$ cat src/rtl/reg_dump_pkg.sv
// Shared types and constants for the register-file dump transmitter.
package reg_dump_pkg;

   localparam int unsigned IDX_W         = 5;
   localparam int unsigned CNT_W         = 2;
   localparam int unsigned BYTE_W        = 8;
   localparam int unsigned WORD_W        = 32;
   localparam int unsigned BYTES_PER_REG = 4;

   localparam logic [BYTE_W-1:0] HEADER_DEFAULT = 8'hA5;

   typedef enum logic [2:0] {
      IDLE,
      HDR,
      LOAD,
      SEND,
      CHK,
      FIN
   } state_t;

endpackage

$ cat src/rtl/reg_dump_tx.sv
// Walks the register file through its read port and streams a framed byte dump
// (header, MSB-first register bytes, XOR checksum) over a valid/ready interface.
module reg_dump_tx
   import reg_dump_pkg::*;
#(
   parameter int unsigned       NUM_REGS = 32,
   parameter logic [BYTE_W-1:0] HEADER   = HEADER_DEFAULT
) (
   input  logic              clk,
   input  logic              rst_n,
   input  logic              start,
   output logic [IDX_W-1:0]  reg_addr,
   input  logic [WORD_W-1:0] reg_data,
   output logic [BYTE_W-1:0] tx_data,
   output logic              tx_valid,
   input  logic              tx_ready,
   output logic              busy,
   output logic              done
);

   localparam logic [IDX_W-1:0] LAST_IDX  = IDX_W'(NUM_REGS - 1);
   localparam logic [CNT_W-1:0] LAST_BYTE = CNT_W'(BYTES_PER_REG - 1);

   state_t              r_state;
   logic [IDX_W-1:0]    r_idx;
   logic [CNT_W-1:0]    r_cnt;
   logic [BYTE_W-1:0]   r_chk;
   logic [WORD_W-1:0]   r_shift;

   // tx_data always holds the byte on offer, so it is loaded one step ahead
   // of each handshake; reg_addr moves only when entering LOAD.
   always_ff @(posedge clk) begin
      if (!rst_n) begin
         r_state  <= IDLE;
         r_idx    <= '0;
         r_cnt    <= '0;
         r_chk    <= '0;
         r_shift  <= '0;
         reg_addr <= '0;
         tx_data  <= '0;
         tx_valid <= 1'b0;
         busy     <= 1'b0;
         done     <= 1'b0;
      end else begin
         done <= 1'b0;
         case (r_state)
            IDLE: begin
               if (start) begin
                  r_idx    <= '0;
                  r_cnt    <= '0;
                  r_chk    <= '0;
                  tx_data  <= HEADER;
                  tx_valid <= 1'b1;
                  busy     <= 1'b1;
                  r_state  <= HDR;
               end
            end
            HDR: begin
               if (tx_ready) begin
                  tx_valid <= 1'b0;
                  reg_addr <= r_idx;
                  r_state  <= LOAD;
               end
            end
            LOAD: begin
               r_shift  <= reg_data;
               tx_data  <= reg_data[WORD_W-1 -: BYTE_W];
               tx_valid <= 1'b1;
               r_cnt    <= '0;
               r_state  <= SEND;
            end
            SEND: begin
               if (tx_ready) begin
                  r_chk   <= r_chk ^ tx_data;
                  r_shift <= r_shift << BYTE_W;
                  r_cnt   <= r_cnt + CNT_W'(1);
                  if (r_cnt == LAST_BYTE) begin
                     if (r_idx == LAST_IDX) begin
                        // Fold in the byte being accepted now.
                        tx_data <= r_chk ^ tx_data;
                        r_state <= CHK;
                     end else begin
                        r_idx    <= r_idx + IDX_W'(1);
                        reg_addr <= r_idx + IDX_W'(1);
                        tx_valid <= 1'b0;
                        r_state  <= LOAD;
                     end
                  end else begin
                     tx_data <= r_shift[WORD_W-BYTE_W-1 -: BYTE_W];
                  end
               end
            end
            CHK: begin
               if (tx_ready) begin
                  tx_valid <= 1'b0;
                  busy     <= 1'b0;
                  done     <= 1'b1;
                  r_state  <= FIN;
               end
            end
            FIN: begin
               r_state <= IDLE;
            end
            default: begin
               r_state <= IDLE;
            end
         endcase
      end
   end

endmodule

$ cat config.mk
export PLATFORM = asap7
export DESIGN_NAME = reg_dump_tx
export DESIGN_NICKNAME = d
export VERILOG_FILES = /design/src/rtl/reg_dump_pkg.sv /design/src/rtl/reg_dump_tx.sv
export SDC_FILE = /design/constraint.sdc
export NUM_CORES = 1
export LEC_CHECK = 0
export ABC_AREA = 0
export BUFFER_PORTS_ARGS = -buffer_cell BUFx2_ASAP7_75t_R
export CAP_MARGIN = 10
export CORE_ASPECT_RATIO = 1.5
export CORE_UTILIZATION = 58
export CORNER = TC
export DETAILED_ROUTE_END_ITERATION = 10
export PLACE_DENSITY = 0.91
export SYNTH_ARGS = -nofsm -noshare
export SYNTH_HDL_FRONTEND = slang
export SYNTH_SLANG_ARGS = --single-unit
$ cat constraint.sdc
# times in ps, capacitances in fF
create_clock -name clk -period 310 [get_ports clk]
set_input_delay 31 -clock clk [delete_from_list [all_inputs] [get_ports clk]]
set_output_delay 31 -clock clk [all_outputs]
set_load 1 [all_outputs]
==> out/qor.csv, run 1 <==
stage,metric,value,unit
floorplan,IO Pins,52,
sta,slew of the pin with the lowest slew margin,77.40,ps
clocking,later-pin clock latency in the skew report,62,ps
yosys,leading area contributor after synthesis,DFFHQNx1_ASAP7_75t_R,
clocking,clock transition at the registers of the reported paths,31,ps
floorplan,initial cell density of the core,0.6005,
yosys,most common flop cell mapped by yosys,DFFHQNx1_ASAP7_75t_R,
sta,endpoints failing setup,0,
yosys,total nets after synthesis,407,
yosys,largest family of logic cells by synthesized area,compound AO/OA/AOI/OAI gates,
global_routing,global-route wire length before repair,1407,um
sta,maximum clock skew at final layout,5.118,ps
global_routing,global route overflow,0,
sta,final worst path period need,287.7,ps
yosys,"basic-gate share of the synthesized area counting and, or, nand and nor cells",0.2273,
drt,routed length on M3,461,um
global_routing,largest net degree at the start of global routing,46,
drt,antenna-violating nets left,0,
power_and_ir_drop,leakage power,48.28,nW
setup_path,"Critical Path, Cell by Cell",OR5x1 > AND5x1 > AO21x1 > AO221x1 > OA211x2,
setup_path,largest stage delay on the critical path,68,ps
setup_path,data required time of the critical path,370,ps
outcome,run status,finished clean,
finish,Area Overhead vs Synth,17.11,%
yosys,XOR/XNOR share of the synthesized area,0.01766,
yosys,top cells by area in the synthesized netlist,"DFFHQNx1_ASAP7_75t_R (37%), OA211x2_ASAP7_75t_R (8.0%), AO21x1_ASAP7_75t_R (7.9%)",
yosys,post-synthesis average cell area,0.1224,um^2
floorplan,width of the die,9.225,um
clocking,# Post-CTS Setup Buffers,0,
drt,detailed-route vias per instance,6.827,
power_and_ir_drop,Pwr per Cell Area,10440,nW/um^2
clocking,Clock Root Buffer,BUFx2_ASAP7_75t_R,
yosys,number of standard cells after synthesis,371,
sta,count of endpoints failing hold in the final timing report,0,
yosys,sequential element share of the synthesized area,0.3724,
sta,setup repair after global routing missed its margin,false,
yosys,share of synthesized flip-flops with an asynchronous set or reset,0,
finish,number of antenna diodes,0,
global_routing,gr usage total,0.09108,
drt,first drt pass iteration count,4,
clocking,post-cts gate resize count,0,
floorplan,row cnt,39,
floorplan,DIE AREA,118.4,um^2
sta,share of the clock period used by the worst path after layout,0.9279,
placed_design,cell area reported after detailed placement,50.81,um^2
finish,fill cell count,380,
yosys,most used standard cell by instance count after synthesis,DFFHQNx1_ASAP7_75t_R,
finish,Layout Nets,463,
setup_path,type of element capturing the critical path,flip-flop,
drt,Iter 0 DRT Violations,90,
sta,Slew headroom,0.7581,
sta,setup_tns,0,ps
setup_path,startpoint-to-endpoint class of the critical path,flip-flop to flip-flop,
finish,Final Instance Count excl. Fillers,510,
worst_hold_path,type of the worst min-delay path,input port to flip-flop,
sta,Highest Clock Rate,3476,MHz
yosys,post-synthesis compound-gate area fraction,0.2982,
setup_path,cell family with most CP delay,compound AO/OA/AOI/OAI gates,
floorplan,Core ar.,75.63,um^2
finish,fraction of layout cells with a size suffix above 1,0.3958,
drt,DRC violation count after routing,0,
clocking,Inserted Clock Buffers,9,
yosys,synth unique cells,28,
clocking,number of buffers added to fix hold violations after cts,1,
global_routing,vias in the first global route,3258,
clocking,clock tree from TritonCTS,built,
clocking,number of sinks on the clock net,58,
clocking,Clock Path Buffers,2,
sta,hold slack final,3.841,ps
yosys,yosys synthesis warning count,1,
finish,area of all placed cells without fillers,53.19,um^2
drt,DR WL/cell,1.706,um
yosys,fraction of post-synthesis cell area in the top cell type by area,0.3724,
setup_path,largest fanout on the critical path,8,
yosys,top cells by instance count after synthesis,"DFFHQNx1_ASAP7_75t_R (58), AO21x1_ASAP7_75t_R (41), INVx1_ASAP7_75t_R (40)",
setup_path,sum of buffers and inverters on the critical path,0,
setup_path,cell with the biggest individual delay on the critical path,DFFHQNx1_ASAP7_75t_R,
yosys,adder and majority cell fraction of the synthesized area,0,
clocking,level count of the clock H-tree,3,
placed_design,buffers added on ports,51,
drt,wire length on M4,83,um
yosys,"flops & latches, synth",58,
drt,Routed Wire Length,870,um
job,max-capacitance violation count,0,
setup_path,data arrival time at the worst-slack endpoint,347,ps
placed_design,number of placed instances with taps included,489,
sta,max-slew violation count,0,
drt,total via count after detailed routing,3482,
power_and_ir_drop,worst supply voltage drop on vdd,2594,uV
drt,DRT M2 WL,295,um
yosys,synthesized area,45.42,um^2
placed_design,estimated wirelength of the detail-placed design,645.9,um
floorplan,die height,12.84,um
placed_design,routability congestion estimate,0.5570,
setup_path,type of origin of the critical path,flip-flop,
-- final cells by class --
class / count / area [um^2] / share of cell area
multi-input cells: 246 / 24.67 / 0.4638
clock buffers: 15 / 1.939 / 0.03646
repair buffers: 71 / 5.511 / 0.1036
well taps: 78 / 2.274 / 0.04276
clock inverters: 1 / 0.07290 / 0.001371
inverters: 41 / 1.808 / 0.03399
flip-flops and latches: 58 / 16.91 / 0.3180
-- layout by cell type, fill, tap and decap left out, types with 4 or more instances in the layout --
cell type / netlist / layout
BUFx2_ASAP7_75t_R: 21 / 65
DFFHQNx1_ASAP7_75t_R: 58 / 58
AO21x1_ASAP7_75t_R: 41 / 41
INVx1_ASAP7_75t_R: 40 / 40
NAND2x1_ASAP7_75t_R: 38 / 38
OA211x2_ASAP7_75t_R: 31 / 31
AND2x2_ASAP7_75t_R: 25 / 25
AND3x1_ASAP7_75t_R: 22 / 22
AO32x1_ASAP7_75t_R: 16 / 16
OA21x2_ASAP7_75t_R: 14 / 14
NOR2x1_ASAP7_75t_R: 13 / 13
OAI21x1_ASAP7_75t_R: 13 / 13
BUFx3_ASAP7_75t_R: 4 / 13
OR2x2_ASAP7_75t_R: 5 / 5
OR3x1_ASAP7_75t_R: 5 / 5
XOR2x2_ASAP7_75t_R: 4 / 4
AO221x1_ASAP7_75t_R: 4 / 4
-- stage by stage --
step	power (mW)	setup WS, ps	util
4_1_cts	0.5546	22.42	0.6994
2_1_floorplan	0.3470	42.07	-
6_report	0.5552	22.34	0.7033
3_5_place_dp	0.3667	27.06	0.6719
3_3_place_gp	0.3646	32.08	0.6719
5_1_grt	0.5687	15.30	0.7033
-- tightest hold or removal path, stage by stage --
cell and delay, ps:
BUFx2_ASAP7_75t_R 15, AO32x1_ASAP7_75t_R 22, AND2x2_ASAP7_75t_R 18
-- layer usage --
metal,vias to the layer above,GRT usage,part of all wire
M2,1809,0.1752,0.34
M1,1407,-,-
M7,-,0,0
M5,0,0.03486,0.034
M3,228,0.1969,0.53
M6,0,0,0
M4,38,0.03558,0.095
-- cell families (layout without fill, tap and decap cells) --
family | count (synthesis) | after routing
buf+inv | 67 | 128
xor+xnor | 5 | 5
simple gates | 116 | 116
compound gates | 125 | 125
flops | 58 | 58
-- report_power, final --
| part | internal, mW | switching, mW | leakage [nW] |
|---|---|---|---|
| sequential | 0.240 | 0.0105 | 12.9 |
| clock | 0.114 | 0.0822 | 2.60 |
| combinational | 0.0549 | 0.0532 | 32.8 |
| total | 0.409 | 0.146 | 48.3 |
-- worst paths after layout --
kind | from | end | slack [ps] | cells after the start
min | reg_data[5] | r_shift[5] | 4 | 3
min reg2reg | reg_addr[0] | reg_addr[0] | 64 | 2
max reg2reg | r_idx[2] | tx_data[3] | 22 | 5
max | r_idx[2] | tx_data[3] | 22 | 5
-- flip-flops by register name (all words and copies together), names as in the netlist --
signal    flops
r_chk         8
done          1
reg_addr      5
r_idx         5
tx_valid      1
r_cnt         2
r_shift      24
tx_data       8
busy          1
r_state       3
Note: power is estimated with default switching activity, not from simulation.
==> run 2: changes to the inputs <==
- clock period: 310 -> 320 ps (I/O delays scaled with it)
==> run 2 against run 1 <==
Compared with the run above:
- sequential share of layout area rose by 0.070 points
- total power fell by 1.2%
- critical path depth did not move
- highest routed layer unchanged
==> out/qor.csv, run 2 (same netlist as run 1, synthesis figures left out) <==
stage,metric,value,unit,change
setup_path,Worst Setup SP,r_idx[4],,
clocking,clock tree from TritonCTS,built,,
floorplan,width of the die,9.225,um,unchanged
finish,Area Overhead vs Synth,16.85,%,
setup_path,type of element capturing the critical path,flip-flop,,
drt,DRC violation count after routing,0,,unchanged
clocking,Clock Path Buffers,2,,unchanged
floorplan,IO Pins,52,,unchanged
drt,detailed-route vias per instance,6.809,,-0.27%
floorplan,Core ar.,75.63,um^2,unchanged
finish,"top library cells by usage in the layout, fill and taps aside","BUFx2_ASAP7_75t_R (69), DFFHQNx1_ASAP7_75t_R (58), AO21x1_ASAP7_75t_R (41)",,
setup_path,count of cells along the worst register-to-register path,5,,unchanged
setup_path,Reg2Reg Capture Point,tx_data[3],,
sta,worst path setup slack after routing,26.30,ps,+3.962 ps
drt,DR WL/cell,1.689,um,-0.99%
finish,fraction of layout cells with a size suffix above 1,0.3930,,-0.002810
clocking,clock transition at the registers of the reported paths,33,ps,about the same
sta,max-slew violation count,0,,unchanged
sta,endpoints failing setup,0,,unchanged
power_and_ir_drop,leakage power,47.73,nW,-1.1%
clocking,# Post-CTS Setup Buffers,0,,unchanged
floorplan,DIE AREA,118.4,um^2,unchanged
drt,Iter 0 DRT Violations,95,,+5.6%
clocking,level count of the clock H-tree,3,,unchanged
global_routing,global route overflow,0,,unchanged
power_and_ir_drop,Pwr per Cell Area,10340,nW/um^2,-0.94%
setup_path,data arrival time at the worst-slack endpoint,353,ps,+6 ps
finish,Layout Nets,461,,-0.43%
sta,share of the clock period used by the worst path after layout,0.9178,,-0.01013
sta,final worst path period need,293.7,ps,+6.038 ps
clocking,number of buffers added to fix hold violations after cts,1,,unchanged
setup_path,worst reg2reg startpoint,r_idx[4],,
drt,total via count after detailed routing,3459,,-0.66%
placed_design,post-place setup slack,34.45,ps,+7.393 ps
setup_path,endpoint of the most critical setup path,tx_data[3],,
clocking,number of sinks on the clock net,58,,unchanged
global_routing,global-route wire length before repair,1397,um,-0.71%
setup_path,worst-case register-to-register setup slack,26,ps,+4 ps
global_routing,vias in the first global route,3238,,-0.61%
global_routing,gr usage total,0.09101,,about the same
placed_design,routability congestion estimate,0.5437,,-2.4%
sta,count of endpoints failing hold in the final timing report,0,,unchanged
sta,slew of the pin with the lowest slew margin,117.2,ps,+39.84 ps
setup_path,data required time of the critical path,379,ps,+10 ps
floorplan,die height,12.84,um,unchanged
drt,first drt pass iteration count,3,,-1
clocking,Inserted Clock Buffers,9,,unchanged
placed_design,buffers added on ports,51,,unchanged
drt,antenna-violating nets left,0,,unchanged
placed_design,estimated wirelength of the detail-placed design,624.1,um,-3.4%
floorplan,row cnt,39,,unchanged
clocking,later-pin clock latency in the skew report,64,ps,about the same
finish,Top reg by flops,r_shift,,
job,max-capacitance violation count,0,,unchanged
setup_path,largest fanout on the critical path,8,,unchanged
worst_hold_path,type of the worst min-delay path,input port to flip-flop,,
outcome,run status,finished clean,,
sta,setup_tns,0,ps,unchanged
finish,fill cell count,393,,+3.4%
global_routing,largest net degree at the start of global routing,50,,+8.7%
finish,number of antenna diodes,0,,unchanged
setup_path,startpoint-to-endpoint class of the critical path,flip-flop to flip-flop,,
clocking,Clock Root Buffer,BUFx2_ASAP7_75t_R,,
clocking,post-cts gate resize count,0,,unchanged
setup_path,type of origin of the critical path,flip-flop,,
sta,Slew headroom,0.6336,,-0.1245
finish,number of flip-flops in the largest register,24,,unchanged
drt,Routed Wire Length,858,um,-1.4%
worst_hold_path,Worst Hold Launch,reg_data[0],,
power_and_ir_drop,worst supply voltage drop on vdd,3548,uV,+37%
floorplan,initial cell density of the core,0.6005,,unchanged
finish,"most common cell after layout, fill and taps aside",BUFx2_ASAP7_75t_R,,
sta,maximum clock skew at final layout,5.600,ps,+0.4813 ps
sta,setup repair after global routing missed its margin,false,,
sta,Highest Clock Rate,3405,MHz,-2.1%
finish,largest registers ranked by flip-flop count,"r_shift (24), r_chk (8), tx_data (8)",,
## run 2: changes by cell type in the layout (fill, tap and decap cells not counted), sizes merged
| cell | delta |
|---|---|
| INV | +1 |
| BUF | -3 |
## run 2: final cells by class
cell class,count,area [um^2],share of cell area
Inverter,41,1.808,0.03407
Multi-Input combinational cell,246,24.67,0.4648
Clock inverter,2,0.2187,0.004121
Sequential cell,58,16.91,0.3187
Timing Repair Buffer,69,5.278,0.09945
Clock buffer,14,1.910,0.03599
Tap cell,78,2.274,0.04286
## run 2: layer usage
layer	track usage	up-vias	wire, um
M1	-	1403	-
M2	0.1788	1817	293
M3	0.1888	194	448
M4	0.03182	45	73
M5	0.04554	0	44
M6	0	0	0
M7	0	-	0
## run 2: per-stage QoR
stage | instances | cell area (um^2) | total power [mW] | hold slack (ps) | utilization
after global placement | 483 | 50.29 | 0.3525 | 64.25 | 0.6649
after floorplan | 371 | 45.42 | 0.3361 | 59.07 | -
after detailed placement | 483 | 50.29 | 0.3541 | 65.87 | 0.6649
after global routing | 508 | 53.07 | 0.5624 | 1.877 | 0.7018
after CTS | 500 | 52.49 | 0.5472 | 0.6744 | 0.6940
final | 508 | 53.07 | 0.5487 | 6.665 | 0.7018
## run 2: worst max-delay path, cell delays in order (launching register included)
cell                  delay, ps
DFFHQNx1_ASAP7_75t_R         70
OR5x1_ASAP7_75t_R            62
AND5x1_ASAP7_75t_R           35
AO21x1_ASAP7_75t_R           46
AO221x1_ASAP7_75t_R          40
OA211x2_ASAP7_75t_R          36
## run 2: worst min-delay path by stage
stage	end	slack [ps]	depth (start not counted)
2_1_floorplan	done	59	2
3_3_place_gp	reg_addr[0]	64	2
3_5_place_dp	reg_addr[0]	66	2
4_1_cts	r_shift[4]	0.7	3
5_1_grt	r_shift[0]	2	3
6_report	r_shift[0]	7	3
## run 2: power breakdown
part           switching [mW]  internal, mW
clock                  0.0864         0.115
sequential             0.0102         0.233
combinational          0.0511        0.0532
total                   0.148         0.401
==> run 3: changes to the inputs <==
- REMOVE_ABC_BUFFERS: unset -> 1
- SETUP_SLACK_MARGIN: unset -> 40.0
==> run 3 against run 2 <==
Compared with the run above:
- global-route usage is essentially flat
- worst setup slack gained 22 ps
- maximum frequency grew 8.0%
- largest power group unchanged
- register-to-register slack gained 22 ps
- sequential cell count is the same
- die area is the same
==> out/qor.csv, run 3 (same netlist as run 1, synthesis figures left out) <==
stage,metric,value,unit,change
power_and_ir_drop,clock network fraction of total power,0.286,,-0.081
sta,endpoints failing setup,0,,unchanged
drt,wire length on M4,87,um,+19%
sta,maximum clock skew at final layout,5.719,ps,+0.1194 ps
finish,number of flip-flops in the largest register,24,,unchanged
finish,Layout Nets,459,,-0.43%
clocking,number of sinks on the clock net,58,,unchanged
clocking,later-pin clock latency in the skew report,62,ps,-2 ps
setup_path,type of element capturing the critical path,flip-flop,,
clocking,Clock Root Buffer,BUFx2_ASAP7_75t_R,,
sta,worst path setup slack after routing,48.02,ps,+21.72 ps
worst_hold_path,WHS Path Cells,3,,unchanged
setup_path,"Critical Path, Cell by Cell",BUFx3 > OR3x2 > BUFx6f > NAND2x1 > OAI21x1 > OA211x2,,
setup_path,cell with the biggest individual delay on the critical path,DFFHQNx1_ASAP7_75t_R,,
finish,Top reg by flops,r_shift,,
global_routing,largest net degree at the start of global routing,42,,-16%
finish,fraction of layout cells with a size suffix above 1,0.3972,,+0.004173
power_and_ir_drop,PnR Total Power,0.4873,mW,-11%
finish,Layout Utilization,0.6933,,-0.008482
finish,largest registers ranked by flip-flop count,"r_shift (24), r_chk (8), tx_data (8)",,
sta,hold slack final,6.737,ps,+0.07200 ps
clocking,Inserted Clock Buffers,9,,unchanged
power_and_ir_drop,power spent charging and discharging nets,0.1384,mW,-6.2%
floorplan,IO Pins,52,,unchanged
global_routing,global route overflow,0,,unchanged
global_routing,gr usage total,0.09145,,+0.0004407
drt,antenna-violating nets left,0,,unchanged
finish,Area Overhead vs Synth,15.44,%,
setup_path,largest stage delay on the critical path,58,ps,-13 ps
placed_design,estimated wirelength of the detail-placed design,624,um,about the same
global_routing,vias in the first global route,3280,,+1.3%
clocking,Clock Path Buffers,2,,unchanged
finish,"most common cell after layout, fill and taps aside",BUFx2_ASAP7_75t_R,,
drt,DR WL/cell,1.700,um,+0.63%
setup_path,startpoint-to-endpoint class of the critical path,flip-flop to flip-flop,,
floorplan,die height,12.84,um,unchanged
finish,fill cell count,381,,-3.1%
sta,slew of the pin with the lowest slew margin,102.4,ps,-14.84 ps
drt,DRT M2 WL,289,um,-1.4%
clocking,clock transition at the registers of the reported paths,30,ps,-3 ps
finish,total area of multi-input combinational cells,24.70,um^2,+0.12%
setup_path,largest fanout on the critical path,24,,+16
sta,count of endpoints failing hold in the final timing report,0,,unchanged
placed_design,routability congestion estimate,0.5326,,-2.0%
clocking,level count of the clock H-tree,3,,unchanged
drt,detailed-route vias per instance,6.842,,+0.48%
power_and_ir_drop,proportion of power drawn by flip-flops and latches,0.499,,+0.056
power_and_ir_drop,Pwr per Cell Area,9295,nW/um^2,-10%
setup_path,data required time of the critical path,378,ps,about the same
floorplan,row cnt,39,,unchanged
drt,first drt pass iteration count,4,,+1
sta,setup repair after global routing missed its margin,false,,
setup_path,count of cells along the worst register-to-register path,6,,+1
drt,total via count after detailed routing,3462,,+0.087%
global_routing,global-route wire length before repair,1414,um,+1.2%
floorplan,DIE AREA,118.4,um^2,unchanged
power_and_ir_drop,fraction of power consumed by combinational cells,0.214,,+0.024
setup_path,data arrival time at the worst-slack endpoint,330,ps,-23 ps
drt,Routed Wire Length,860,um,+0.23%
setup_path,type of origin of the critical path,flip-flop,,
floorplan,initial cell density of the core,0.6005,,unchanged
finish,Final Instance Count excl. Fillers,506,,-0.39%
sta,Highest Clock Rate,3677,MHz,+8.0%
floorplan,Core ar.,75.63,um^2,unchanged
sta,Slew headroom,0.6800,,+0.04636
power_and_ir_drop,leakage power,47.32,nW,-0.86%
outcome,run status,finished clean,,
clocking,clock tree from TritonCTS,built,,
power_and_ir_drop,sw frac,0.2840,,+0.01497
finish,area occupied by registers,16.93,um^2,about the same
power_and_ir_drop,internal power,0.3489,mW,-13%
job,max-capacitance violation count,0,,unchanged
placed_design,post-place setup slack,34.51,ps,+0.05860 ps
drt,routed length on M3,453,um,+1.1%
placed_design,number of placed instances with taps included,484,,+0.21%
finish,number of antenna diodes,0,,unchanged
floorplan,width of the die,9.225,um,unchanged
placed_design,buffers added on ports,51,,unchanged
drt,DRC violation count after routing,0,,unchanged
power_and_ir_drop,worst supply voltage drop on vdd,2102,uV,-41%
drt,Iter 0 DRT Violations,48,,-49%
drt,top layer used by detailed routing,M5,,
finish,"top library cells by usage in the layout, fill and taps aside","BUFx2_ASAP7_75t_R (64), DFFHQNx1_ASAP7_75t_R (57), INVx1_ASAP7_75t_R (40), AO21x1_ASAP7_75t_R (40), NAND2x1_ASAP7_75t_R (38)",,
sta,final worst path period need,272.0,ps,-21.72 ps
sta,share of the clock period used by the worst path after layout,0.8499,,-0.06789
worst_hold_path,type of the worst min-delay path,input port to flip-flop,,
sta,max-slew violation count,0,,unchanged
## run 3: cell types whose count changed in the layout (fill, tap and decap cells not counted), moves of 2 or more
cell / before / now
BUFx6f_ASAP7_75t_R: 2 / 4
BUFx3_ASAP7_75t_R: 7 / 11
BUFx2_ASAP7_75t_R: 69 / 64
BUFx10_ASAP7_75t_R: 4 / 1
BUFx4f_ASAP7_75t_R: 0 / 2
## run 3: worst max-delay path, delay by kind of cell (launching register included)
family	cells	cell delay (ps)
compound gates	2	45
buf+inv	2	74
flops	1	58
simple gates	2	79
## run 3: path summary, 6_finish.rpt
kind / startpoint / to / slack, ps
worst min-delay path: reg_data[5] / r_shift[5] / 7
worst max register to register: r_state[0] / r_shift[22] / 48
worst min register to register: reg_addr[0] / reg_addr[0] / 65
worst max-delay path: r_state[0] / r_shift[22] / 48
## run 3: metal layers
| layer | vias up | global-route usage |
|---|---|---|
| M2 | 1792 | 0.1728 |
| M1 | 1399 | - |
| M6 | 0 | 0 |
| M3 | 227 | 0.1990 |
| M4 | 44 | 0.03797 |
| M5 | 0 | 0.03486 |
| M7 | - | 0 |
## run 3: power by group through the flow
stage / Clock, mW / Combinational, mW / Sequential (mW)
floorplan: 0 / 0.0735 / 0.254
global placement: 0 / 0.100 / 0.252
detailed placement: 0 / 0.102 / 0.253
CTS: 0.140 / 0.102 / 0.243
global route: 0.147 / 0.110 / 0.244
finish: 0.140 / 0.105 / 0.243
## run 3: metrics by stage
| step | instance area (um^2) | setup TNS (ps) |
|---|---|---|
| global route | 52.43 | 0 |
| CTS | 51.93 | 0 |
| global placement | 50.43 | 0 |
| floorplan | 43.39 | -1091 |
| finish | 52.43 | 0 |
| detailed placement | 50.43 | 0 |
## run 3: timing repair
item / CTS / global route
resized for setup: 2 / 1
hold endpoints to repair: 0 / 1
hold buffers: 0 / 1
pin swaps: 0 / 1
endpoints found under the setup margin: 18 / 12
setup buffers: 1 / 4
## run 3: layout make-up
cell class              count  share of cell area
multi-input cells         246              0.4711
flip-flops and latches     58              0.3229
repair buffers             67              0.1018
well taps                  78             0.04338
inverters                  41             0.03448
clock buffers              15             0.02503
clock inverters             1            0.001390
